$ cat config.mk
export PLATFORM = ihp-sg13g2
export DESIGN_NAME = instr_fetch
export DESIGN_NICKNAME = d
export VERILOG_FILES = /design/src/rtl/instr_fetch.sv
export SDC_FILE = /design/constraint.sdc
export NUM_CORES = 1
export LEC_CHECK = 0
export ABC_CLOCK_PERIOD_IN_PS = 2200
export BUFFER_PORTS_ARGS = -buffer_cell sg13g2_buf_2
export CAP_MARGIN = 20
export CORE_AREA = 20 20 147 150
export CTS_CLUSTER_DIAMETER = 50
export DETAILED_ROUTE_END_ITERATION = 8
export DIE_AREA = 0 0 167 170
export GPL_TIMING_DRIVEN = 0
export PLACE_DENSITY_LB_ADDON = 0.05
export SETUP_SLACK_MARGIN = 0.1
export SLEW_MARGIN = 10
export SYNTH_ARGS = -nofsm -noshare
export SYNTH_HDL_FRONTEND = slang
export SYNTH_SLANG_ARGS = --single-unit
export TNS_END_PERCENT = 1
$ cat constraint.sdc
create_clock -name clk -period 2.2 [get_ports clk]
set_input_delay 0 -clock clk [delete_from_list [all_inputs] [get_ports clk]]
set_output_delay 0 -clock clk [all_outputs]
set_load 0.02 [all_outputs]
$ cat src/rtl/instr_fetch.sv
// Instruction fetch stage: owns the program counter, fetches one 16-bit word
// at a time from instruction memory over a req/ack handshake, and holds it in
// IR until the controller takes it. Redirects restart fetch at a new address,
// and a redirect that arrives while a read is in flight drops that read's data.
module instr_fetch #(
  parameter logic [15:0] RESET_PC = 16'h0000
) (
  input  logic        clk,
  input  logic        reset,
  output logic        imem_req,
  output logic [15:0] imem_addr,
  input  logic        imem_ack,
  input  logic [15:0] imem_rdata,
  output logic [15:0] IR,
  output logic        ir_valid,
  input  logic        ir_take,
  output logic [15:0] pc,
  input  logic        redirect,
  input  logic [15:0] redirect_pc,
  output logic [15:0] fetch_count
);

  // IDLE only follows reset; DISCARD waits out a read whose data is stale.
  typedef enum logic [1:0] {
    IDLE    = 2'd0,
    REQ     = 2'd1,
    HOLD    = 2'd2,
    DISCARD = 2'd3
  } state_t;

  state_t      state_q,    state_next;
  logic [15:0] fetch_pc_q, fetch_pc_next;
  logic [15:0] target_q,   target_next;
  logic [15:0] ir_q,       ir_next;
  logic        valid_q,    valid_next;
  logic [15:0] pc_q,       pc_next;
  logic [15:0] count_q,    count_next;

  // Register all fetch state; reset returns to IDLE mid-request as well.
  // NOTE: sequential state uses non-blocking assignments so every register
  // samples the pre-edge values computed by the combinational block.
  always_ff @(posedge clk or posedge reset) begin
    if (reset) begin
      state_q    <= IDLE;
      fetch_pc_q <= RESET_PC;
      target_q   <= RESET_PC;
      ir_q       <= 16'h0000;
      valid_q    <= 1'b0;
      pc_q       <= RESET_PC;
      count_q    <= 16'h0000;
    end else begin
      state_q    <= state_next;
      fetch_pc_q <= fetch_pc_next;
      target_q   <= target_next;
      ir_q       <= ir_next;
      valid_q    <= valid_next;
      pc_q       <= pc_next;
      count_q    <= count_next;
    end
  end

  // Next-state and next-datapath decode; redirect outranks ack data and take.
  // NOTE: every variable gets its hold value first so no path can infer a latch.
  always_comb begin
    state_next    = state_q;
    fetch_pc_next = fetch_pc_q;
    target_next   = target_q;
    ir_next       = ir_q;
    valid_next    = valid_q;
    pc_next       = pc_q;
    count_next    = count_q;

    unique case (state_q)
      IDLE: begin
        if (redirect) fetch_pc_next = redirect_pc;
        state_next = REQ;
      end

      REQ: begin
        if (redirect) begin
          if (imem_ack) begin
            // Returned word belongs to the old stream; go straight to the target.
            fetch_pc_next = redirect_pc;
            state_next    = REQ;
          end else begin
            // Read still in flight: park the target and wait for its ack.
            target_next = redirect_pc;
            state_next  = DISCARD;
          end
        end else if (imem_ack) begin
          ir_next       = imem_rdata;
          pc_next       = fetch_pc_q;
          fetch_pc_next = fetch_pc_q + 16'd1;
          valid_next    = 1'b1;
          state_next    = HOLD;
        end
      end

      HOLD: begin
        // A take in the same cycle as a redirect is still a consumed instruction.
        if (ir_take) count_next = count_q + 16'd1;
        if (redirect) begin
          valid_next    = 1'b0;
          fetch_pc_next = redirect_pc;
          state_next    = REQ;
        end else if (ir_take) begin
          valid_next = 1'b0;
          state_next = REQ;
        end
      end

      DISCARD: begin
        if (redirect) target_next = redirect_pc;
        if (imem_ack) begin
          // The newest redirect wins even if it lands on the ack cycle.
          fetch_pc_next = redirect ? redirect_pc : target_q;
          state_next    = REQ;
        end
      end

      default: state_next = IDLE;
    endcase
  end

  // Outputs come straight from registers or from the state decode.
  assign imem_req    = (state_q == REQ) || (state_q == DISCARD);
  assign imem_addr   = fetch_pc_q;
  assign IR          = ir_q;
  assign ir_valid    = valid_q;
  assign pc          = pc_q;
  assign fetch_count = count_q;

endmodule

==> results by group, run 1 <==
Timing
  • Setup violators final: 0
  • Hold slack final: 0.03876 ns
  • Min Clock Period, post-route: 1.755 ns
  • Final Cycle Share: 0.7979
  • Highest clock rate: 569.7 MHz
  • Max Slew Vio Count: 0
  • Clock skew: 0.005095 ns
  • Measured slew at the worst slew-check pin: 0.4437 ns
  • Fin. Hold Viols: 0
  • Relative max-transition margin: 0.8230
  • Max-fanout violation count: 1
  • Unrepaired setup endpoints after global routing: no
  • Setup ws final: 0.4446 ns

Placed design
  • Area after DPL: 8217 sq um
  • Pre-CTS setup slack: 0.4183 ns
  • Final GP Congestion: 0.5163
  • Port bufs: 102
  • Detail Placement HPWL: 11.81 mm

Clock tree
  • Hold Buf Count CTS: 33
  • CTS Buf Count: 17
  • TritonCTS Sinks: 83
  • Post_cts resized: 0
  • Postcts setup bufs: 0
  • CTS tree: done
  • Root buf cell: buf_4
  • Clk pin slew, worst setup/hold paths: 0.04 ns
  • Clock Path Buffers: 2
  • Clock latency on the worst-skew pair: 0.33 ns
  • H-tree levels: 4

Logic synthesis
  • Cells after synthesis: 352
  • Cell taking the most area after synthesis: dfrbpq_1
  • Share of the synthesized area in the top cell type: 0.5754
  • Mux contribution to synthesized area: 0.1235
  • Net Count, Synth: 389
  • Synth unique cells: 31
  • Main synth FF type: dfrbpq_1
  • Yosys Warn Count: 1
  • Sequential area share after synthesis: 0.5754
  • Area contributors post-synth: dfrbpq_1, mux2_1, a21oi_1
  • Yosys reg bits: 83
  • Xor/xnor share of the synthesized area: 0.03286
  • Synth Cell Area: 7067 sq um
  • Simple-Gate Fraction of Synth Area: 0.1240
  • Syn_area_per_cell: 20.08 sq um
  • Largest family of logic cells by synthesized area: simple AND/OR/NAND/NOR gates
  • Post-synthesis compound-gate area fraction: 0.1078

Global routing
  • Vias in the first global route: 3449
  • Gr ovfl total: 0
  • Largest net degree at the start of global routing: 17
  • Global-route wire length before repair: 24.10 mm
  • Initial antenna violation count: 0
  • Tot GR Track Use: 0.07551

Drt
  • Metal2 wire length: 8.258 mm
  • Routed length per instance: 28.34 um
  • Post-route DRC: 0
  • 1st-iter DRT viols: 143
  • Final antenna-violating net count: 0
  • WL final: 15.53 mm
  • Overall via count from detail_route: 3173
  • Initial DRT Pass Iterations: 4
  • Routed wl Metal4: 193 um
  • Metal3 wire length: 7.081 mm
  • DR vias/cell: 5.790

Critical path
  • Crit path launch: state_q[0]
  • FF-to-FF Start: state_q[0]
  • CP required: 2.42 ns
  • CP Max Fanout: 8
  • Crit Path Category: flop to flop
  • Worst Path Arrival: 1.97 ns
  • CP endpoint kind: flop
  • Reg2Reg Setup Slack: 0.44 ns
  • Startpoint Class: flop
  • Worst R2R End: pc[2]
  • Worst-case reg-to-reg path depth: 9
  • Worst setup path end: pc[2]

Job
  • Max-Cap Viols: 0

Pwr
  • Total power: 4.749 mW
  • Leak Pwr: 474.2 nW
  • Pwr Density: 515.1 nW/um^2
  • Worst vdd ir: 7.473 mV

Final layout
  • Filler instances: 845
  • Layout cell share with drive strength beyond 1: 0.2409
  • Reg area: 4066 sq um
  • Multi-input gate area: 2743 sq um
  • Layout Nets: 574
  • Layout area overhead: 30.45%
  • Fin area: 9219 sq um
  • Antenna Cells: 0

Floorplanning
  • Site Rows: 33
  • Initial core utilization: 0.4471
  • Height of the die: 170 um
  • Core Box Area: 15810 sq um
  • I/O pin cnt: 103
  • Num tapcells: 0
  • Die area: 28390 sq um
  • Die Width: 167 um

Status
  • Failing checks: max-fanout violations
  • Status: finished, violations left

Min path
  • Hold WC Path Type: primary input to async pin
==> metrics by stage <==
stage                     instances  setup TNS (ns)  utilization
after detailed placement        485               0       0.5199
final                           548               0       0.5832
after global routing            548               0       0.5832
after CTS                       548               0       0.5832
after global placement          454          -5.380       0.5056
after floorplan                 352               0            -
==> cell type report <==
| type | count | area share |
|---|---|---|
| clock inverters | 13 | 0.007676 |
| inverters | 22 | 0.01299 |
| plain buffers | 16 | 0.01496 |
| multi-input cells | 231 | 0.2976 |
| repair buffers | 166 | 0.1832 |
| flip-flops and latches | 83 | 0.4411 |
| clock buffers | 17 | 0.04251 |
==> cells in the final DEF (no fill, tap or decap), types with 2 or more instances in the layout <==
cell           instances
a21o_1                 5
a21oi_1               31
a221oi_1               7
a22oi_1                6
and2_1                 7
and3_1                 9
and4_1                 3
buf_1                 41
buf_2                106
buf_4                  3
buf_8                 16
dfrbpq_1              83
dlygate4sd3_1         33
inv_1                 35
mux2_1                47
nand2_1               16
nand2b_1               8
nand3_1                8
nand3b_1               2
nand4_1                5
nor2_1                13
nor2_2                 2
nor2b_1                6
nor3_1                 6
nor4_2                 2
o21ai_1               26
or2_1                  2
xnor2_1               11
xor2_1                 5
==> cells by family (layout without fill, tap and decap cells) <==
group | Yosys count | in the layout
xor+xnor | 16 | 16
buf+inv | 38 | 234
simple gates | 91 | 91
compound gates | 76 | 76
flops | 83 | 83
mux | 48 | 48
==> synth_stat cells, drive strengths merged (3+ instances only) <==
cell type   n
mux2       48
o21ai      26
a21oi      32
xor2        5
nor3        7
nor4        3
and3        9
a221oi      7
and4        3
inv        22
and2        7
buf        16
nand2b      8
nand4       5
nor2b       6
dfrbpq     83
a21o        5
nand3       8
nand2      16
nor2       15
a22oi       6
xnor2      11
==> power breakdown <==
part	switching [mW]	internal (mW)	total (mW)
sequential	0.184	2.57	2.75
combinational	0.537	0.482	1.02
clock	0.410	0.566	0.976
total	1.13	3.62	4.75
==> registers in the layout, indices dropped and copies added (netlist names) <==
name         cells
state_q          2
fetch_count     16
ir_valid         1
imem_addr       16
pc              16
IR              16
target_q        16
==> critical path, cell delays in order (launching register included) <==
cell and delay [ns]:
dfrbpq_1 0.19, buf_4 0.11, nor2b_1 0.10, buf_2 0.10
buf_1 0.18, nand2b_1 0.18, nor2_2 0.17, buf_2 0.13
buf_1 0.23, mux2_2 0.23
==> layer usage <==
| layer | track usage | vias up | part of all wire |
|---|---|---|---|
| Metal3 | 0.1213 | 42 | 0.46 |
| Metal1 | - | 1690 | - |
| Metal5 | 0 | - | 0 |
| Metal2 | 0.1892 | 1441 | 0.53 |
| Metal4 | 0 | 0 | 0.012 |
==> worst min path at each step <==
stage	slack, ns	to	startpoint
floorplan	0.13	fetch_count[2]	ir_take
global placement	0.19	IR[8]	imem_rdata[8]
detailed placement	0.19	IR[12]	imem_rdata[12]
CTS	0.03	imem_addr[10]	redirect
global route	0.06	imem_addr[14]	reset
finish	0.04	imem_addr[14]	reset
No activity file was read; power rests on OpenSTA's default activity.
==> run 2, diff against run 1 <==
--- a/config.mk
+++ b/config.mk
@@ -5,7 +5,7 @@
 export SDC_FILE = /design/constraint.sdc
 export NUM_CORES = 1
 export LEC_CHECK = 0
-export ABC_CLOCK_PERIOD_IN_PS = 2200
+export ABC_CLOCK_PERIOD_IN_PS = 1700
 export BUFFER_PORTS_ARGS = -buffer_cell sg13g2_buf_2
 export CAP_MARGIN = 20
 export CORE_AREA = 20 20 147 150
==> constraint.sdc (replaced) <==
create_clock -name clk -period 1.7 [get_ports clk]
set_input_delay 0 -clock clk [delete_from_list [all_inputs] [get_ports clk]]
set_output_delay 0 -clock clk [all_outputs]
set_load 0.02 [all_outputs]
==> run 2 against run 1 <==
Effect of this change:
- the flow still finishes with violations (max-fanout violations)
- sequential share of layout area down 0.20 points
- combinational power up 30%
- worst setup slack worse by 0.26 ns
- clock skew about the same
- register-to-register slack worse by 0.26 ns
- clock power up 29%
- global-route usage down 0.30 points
- fmax up 16%
- final cell count up 0.55%
- design area up 0.45%
- utilization up 0.26 points
- total power up 29%
- largest cell class unchanged
==> results by group, run 2 (synthesis gave the netlist of run 1 again) <==
Status
  • Status: finished, violations left
  • Failing checks: max-fanout violations

Drt
  • Final antenna-violating net count: 0 (unchanged)
  • 1st-iter DRT viols: 157 (+9.8%)
  • DR vias/cell: 5.844 (+0.93%)
  • Max layer used: Metal4
  • Metal3 wire length: 7.047 mm (-0.48%)
  • WL final: 15.03 mm (-3.2%)
  • Overall via count from detail_route: 3220 (+1.5%)
  • Routed wl Metal4: 246 um (+27%)
  • Post-route DRC: 0 (unchanged)
  • Metal2 wire length: 7.738 mm (-6.3%)
  • Routed length per instance: 27.28 um (-3.7%)
  • Initial DRT Pass Iterations: 4 (unchanged)

Floorplanning
  • Num tapcells: 0 (unchanged)
  • Height of the die: 170 um (unchanged)
  • I/O pin cnt: 103 (unchanged)
  • Die area: 28390 sq um (unchanged)
  • Initial core utilization: 0.4471 (unchanged)
  • Site Rows: 33 (unchanged)
  • Die Width: 167 um (unchanged)
  • Core Box Area: 15810 sq um (unchanged)

Placed design
  • Port bufs: 102 (unchanged)
  • Detail Placement HPWL: 11.60 mm (-1.8%)
  • Final GP Congestion: 0.5092 (-1.4%)
  • DP Cell Count: 485 (unchanged)

Final layout
  • Reg area: 4066 sq um (unchanged)
  • Layout area overhead: 31.04%
  • Commonest non-fill, non-tap cell in the layout: buf_2
  • Most frequent cells in the layout: buf_2, dfrbpq_1, mux2_1
  • Layout cell share with drive strength beyond 1: 0.2541 (+0.01321)
  • Layout Nets: 577 (+0.52%)
  • Antenna Cells: 0 (unchanged)
  • Filler instances: 840 (-0.59%)
  • Multi-input gate area: 2743 sq um (unchanged)
  • Non-filler cells, final: 551 (+0.55%)

Critical path
  • CP Max Fanout: 8 (unchanged)
  • Startpoint Class: flop
  • CP required: 1.90 ns (-0.52 ns)
  • Worst Path Arrival: 1.72 ns (-0.25 ns)
  • CP endpoint kind: flop
  • Crit Path Category: flop to flop

Timing
  • Measured slew at the worst slew-check pin: 0.4302 ns (-0.01354 ns)
  • Clock skew: 0.005248 ns (+0.0001533 ns)
  • Min Clock Period, post-route: 1.516 ns (-0.2396 ns)
  • Unrepaired setup endpoints after global routing: yes
  • Setup TNS: 0 ns (unchanged)
  • Fin. Hold Viols: 0 (unchanged)
  • Relative max-transition margin: 0.8284 (+0.005399)
  • Max Slew Vio Count: 0 (unchanged)
  • Highest clock rate: 659.7 MHz (+16%)
  • Max-fanout violation count: 1 (unchanged)
  • Setup violators final: 0 (unchanged)
  • Final Cycle Share: 0.8917 (+0.09377)

Clock tree
  • Root buf cell: buf_4
  • CTS Buf Count: 17 (unchanged)
  • TritonCTS Sinks: 83 (unchanged)
  • Clk pin slew, worst setup/hold paths: 0.04 ns (about the same)
  • CTS tree: done
  • Clock Path Buffers: 2 (unchanged)
  • H-tree levels: 4 (unchanged)
  • Clock latency on the worst-skew pair: 0.33 ns (about the same)

Pwr
  • Leak Pwr: 471.4 nW (-0.59%)
  • Worst vdd ir: 7.621 mV (+2.0%)
  • Pwr Density: 663.5 nW/um^2 (+29%)

Global routing
  • Gr ovfl total: 0 (unchanged)
  • Largest net degree at the start of global routing: 17 (unchanged)
  • Global-route wire length before repair: 23.45 mm (-2.7%)
  • Tot GR Track Use: 0.07249 (-0.003017)
  • Vias in the first global route: 3436 (-0.38%)
  • Initial antenna violation count: 0 (unchanged)

Job
  • Max-Cap Viols: 0 (unchanged)

Min path
  • Hold WC Path Type: primary input to flop
==> run 2: cell count changes in the layout (fill, tap and decap cells not counted) <==
cell	before	now
buf_1	41	37
inv_1	35	34
buf_2	106	112
buf_4	3	4
inv_2	0	1
==> run 2: per-layer routing <==
layer,up-vias,track usage
Metal2,1491,0.1773
Metal1,1690,-
Metal5,-,0
Metal4,0,0
Metal3,39,0.1198
==> run 2: area by class of cell <==
class	instances	share of cell area
flip-flops and latches	83	0.4391
inverters	22	0.01313
multi-input cells	231	0.2962
clock inverters	13	0.007641
clock buffers	17	0.04232
plain buffers	16	0.01489
repair buffers	169	0.1867
==> run 2: report_power, final <==
group,switching [mW],internal (mW)
logic,0.699,0.630
registers,0.234,3.32
clock network,0.526,0.732
total,1.46,4.69
==> run 2: repair_timing <==
action,in CTS,in global routing
pin swaps,1,5
resized for setup,3,5
endpoints found under the setup margin,32,44
hold endpoints to repair,49,0
hold buffers,33,0
setup buffers,2,1
==> run 2: final timing paths <==
kind	slack (ns)	startpoint	depth (start not counted)	end
worst min-delay path	0.05	redirect	5	imem_addr[10]
worst max-delay path	0.18	imem_addr[0]	6	imem_addr[10]
worst max register to register	0.18	imem_addr[0]	6	imem_addr[10]
worst min register to register	0.28	fetch_count[15]	1	fetch_count[15]
max in group asynchronous	1.00	reset	5	fetch_count[0]
min in group asynchronous	0.13	reset	3	pc[14]
==> run 2: per-stage QoR <==
step                  util  hold slack, ns  setup slack, ns  cell area [sq um]  power, mW
global route        0.5859         0.06896          0.06511               9261      6.410
detailed placement  0.5200          0.1937          -0.1175               8219      4.875
CTS                 0.5846         0.04670          0.05934               9241      6.187
global placement    0.5057          0.1906           0.2021               7994      4.827
finish              0.5859         0.05228           0.1842               9261      6.145
floorplan                -          0.1278           0.4095               7069      4.287
==> run 2: worst max-delay path, cell delays in order, from the launching register on <==
cell	delay (ns)
dfrbpq_1	0.27
nand4_1	0.42
nor2_2	0.13
buf_2	0.15
nand4_1	0.19
a21o_1	0.16
a22oi_1	0.08
==> run 3, diff against run 2 <==
--- a/config.mk
+++ b/config.mk
@@ -8,10 +8,10 @@
 export ABC_CLOCK_PERIOD_IN_PS = 1700
 export BUFFER_PORTS_ARGS = -buffer_cell sg13g2_buf_2
 export CAP_MARGIN = 20
-export CORE_AREA = 20 20 147 150
+export CORE_AREA = 20 20 190 193
 export CTS_CLUSTER_DIAMETER = 50
 export DETAILED_ROUTE_END_ITERATION = 8
-export DIE_AREA = 0 0 167 170
+export DIE_AREA = 0 0 210 213
 export GPL_TIMING_DRIVEN = 0
 export PLACE_DENSITY_LB_ADDON = 0.05
 export SETUP_SLACK_MARGIN = 0.1
==> run 3 against run 2 <==
Effect of this change:
- the flow still finishes with violations (max-fanout violations)
- design area increased by 4.5%
- clock skew down 0.0024 ns
- critical path depth rose by 1
- sequential cell count did not move
- worst hold slack better by 0.039 ns
- via count grew 1.0%
- total power grew 14%
- critical path type unchanged
- critical endpoint is now fetch_count[15]
- largest cell class unchanged
==> results by group, run 3 (synthesis gave the netlist of run 1 again) <==
Status
  • Status: finished, violations left
  • Failing checks: max-fanout violations

Critical path
  • Startpoint Class: flop
  • Worst Path Arrival: 1.74 ns (+0.02 ns)
  • FF-to-FF Start: state_q[1]
  • CP required: 1.89 ns (about the same)
  • Crit Path Category: flop to flop
  • CP Max Fanout: 8 (unchanged)
  • Crit path launch: state_q[1]
  • CP endpoint kind: flop

Timing
  • Setup ws final: 0.1470 ns (-0.03720 ns)
  • Clock skew: 0.002833 ns (-0.002415 ns)
  • Setup violators final: 0 (unchanged)
  • Max-fanout violation count: 1 (unchanged)
  • Relative max-transition margin: 0.8920 (+0.06358)
  • Fin. Hold Viols: 0 (unchanged)
  • Min Clock Period, post-route: 1.553 ns (+0.03720 ns)
  • Final Cycle Share: 0.9136 (+0.02188)
  • Max Slew Vio Count: 0 (unchanged)
  • Highest clock rate: 643.9 MHz (-2.4%)
  • Unrepaired setup endpoints after global routing: yes
  • Measured slew at the worst slew-check pin: 0.2707 ns (-0.1594 ns)

Floorplanning
  • Die Width: 210 um (+26%)
  • Die area: 44730 sq um (+58%)
  • Site Rows: 45 (+36%)
  • Initial core utilization: 0.2452 (-0.2019)
  • I/O pin cnt: 103 (unchanged)
  • Num tapcells: 0 (unchanged)
  • Core Box Area: 28820 sq um (+82%)
  • Height of the die: 213 um (+25%)

Final layout
  • Layout cell share with drive strength beyond 1: 0.2496 (-0.004532)
  • Antenna Cells: 0 (unchanged)
  • Most frequent cells in the layout: buf_2, dfrbpq_1, mux2_1
  • Layout Nets: 583 (+1.0%)
  • Filler instances: 1894 (+130%)
  • Commonest non-fill, non-tap cell in the layout: buf_2
  • Layout area overhead: 36.89%
  • Fin area: 9674 sq um (+4.5%)
  • Multi-input gate area: 2743 sq um (unchanged)
  • Reg area: 4066 sq um (unchanged)

Clock tree
  • Clk pin slew, worst setup/hold paths: 0.03 ns (about the same)
  • Clock latency on the worst-skew pair: 0.30 ns (-0.03 ns)
  • Clock Path Buffers: 2 (unchanged)
  • Root buf cell: buf_8
  • CTS tree: done
  • H-tree levels: 4 (unchanged)
  • CTS Buf Count: 17 (unchanged)
  • TritonCTS Sinks: 83 (unchanged)

Pwr
  • Worst vdd ir: 4.562 mV (-40%)
  • Leak Pwr: 1257 nW (+170%)
  • Pwr Density: 725.8 nW/um^2 (+9.4%)

Global routing
  • Global-route wire length before repair: 26.41 mm (+13%)
  • Tot GR Track Use: 0.05468 (-0.01781)
  • Largest net degree at the start of global routing: 17 (unchanged)
  • Initial antenna violation count: 0 (unchanged)
  • Vias in the first global route: 3510 (+2.2%)
  • Gr ovfl total: 0 (unchanged)

Placed design
  • Area after DPL: 8234 sq um (+0.18%)
  • Pre-CTS setup slack: -0.2046 ns (-0.08718 ns)
  • Detail Placement HPWL: 13.73 mm (+18%)
  • Port bufs: 102 (unchanged)
  • Final GP Congestion: 0.5613 (+10%)

Drt
  • Overall via count from detail_route: 3253 (+1.0%)
  • DR vias/cell: 5.840 (about the same)
  • Post-route DRC: 0 (unchanged)
  • Final antenna-violating net count: 0 (unchanged)
  • Routed length per instance: 31.69 um (+16%)
  • 1st-iter DRT viols: 134 (-15%)
  • WL final: 17.65 mm (+17%)
  • Initial DRT Pass Iterations: 4 (unchanged)

Job
  • Max-Cap Viols: 0 (unchanged)

Min path
  • Hold WC Path Type: primary input to async pin
## run 3: cell count changes in the layout (fill, tap and decap cells not counted), sizes merged
cell  delta
buf      +6
## run 3: area by class of cell
class,instances,area share
flip-flops and latches,83,0.4203
multi-input cells,231,0.2836
repair buffers,175,0.1845
clock buffers,17,0.07746
plain buffers,16,0.01425
inverters,22,0.01257
clock inverters,13,0.007314
## run 3: repair_timing
| item | in CTS | in global routing |
|---|---|---|
| pin swaps | 2 | 1 |
| resized for setup | 3 | 1 |
| endpoints found under the hold margin | 47 | 0 |
| endpoints found under the setup margin | 40 | 38 |
| hold buffers | 33 | 0 |
| setup buffers | 4 | 3 |
## run 3: per-stage QoR
stage          hold slack, ns  utilization  std cells  TNS [ns]  power [mW]
5_1_grt               0.09600       0.3357        557         0       7.333
6_report              0.09151       0.3357        557         0       7.022
3_5_place_dp           0.1910       0.2857        487    -3.907       4.923
2_1_floorplan          0.1278            -        352         0       4.287
4_1_cts               0.07217       0.3346        554         0       7.113
3_3_place_gp           0.1911       0.2774        454         0       4.893
## run 3: worst paths after layout
kind                                    to  slack, ns  cells past startpoint
min in group clk                state_q[1]       0.09                      4
min                            target_q[9]       0.09                      3
max reg2reg                fetch_count[15]       0.15                      7
max in group asynchronous    imem_addr[12]       0.95                      6
max                        fetch_count[15]       0.15                      7
min reg2reg                fetch_count[15]       0.28                      1
## run 3: worst max-delay path: stages (launching register included)
cell      delay [ns]
dfrbpq_1        0.17
buf_4           0.09
buf_1           0.18
nand3b_1        0.25
nor4_2          0.28
and4_1          0.26
nand3_1         0.11
xnor2_1         0.10
## run 3: power by group
group / total [mW] / switching [mW] / internal, mW
registers: 3.58 / 0.247 / 3.33
logic: 1.35 / 0.712 / 0.634
clock network: 2.10 / 0.667 / 1.43
## run 3: routing by layer
metal	global-route usage	vias to the layer above	wire length [um]	part of all wire
Metal1	-	1707	-	-
Metal2	0.1241	1509	8618	0.49
Metal3	0.09721	37	8936	0.51
Metal4	0	0	97	0.0055
Metal5	0	-	0	0
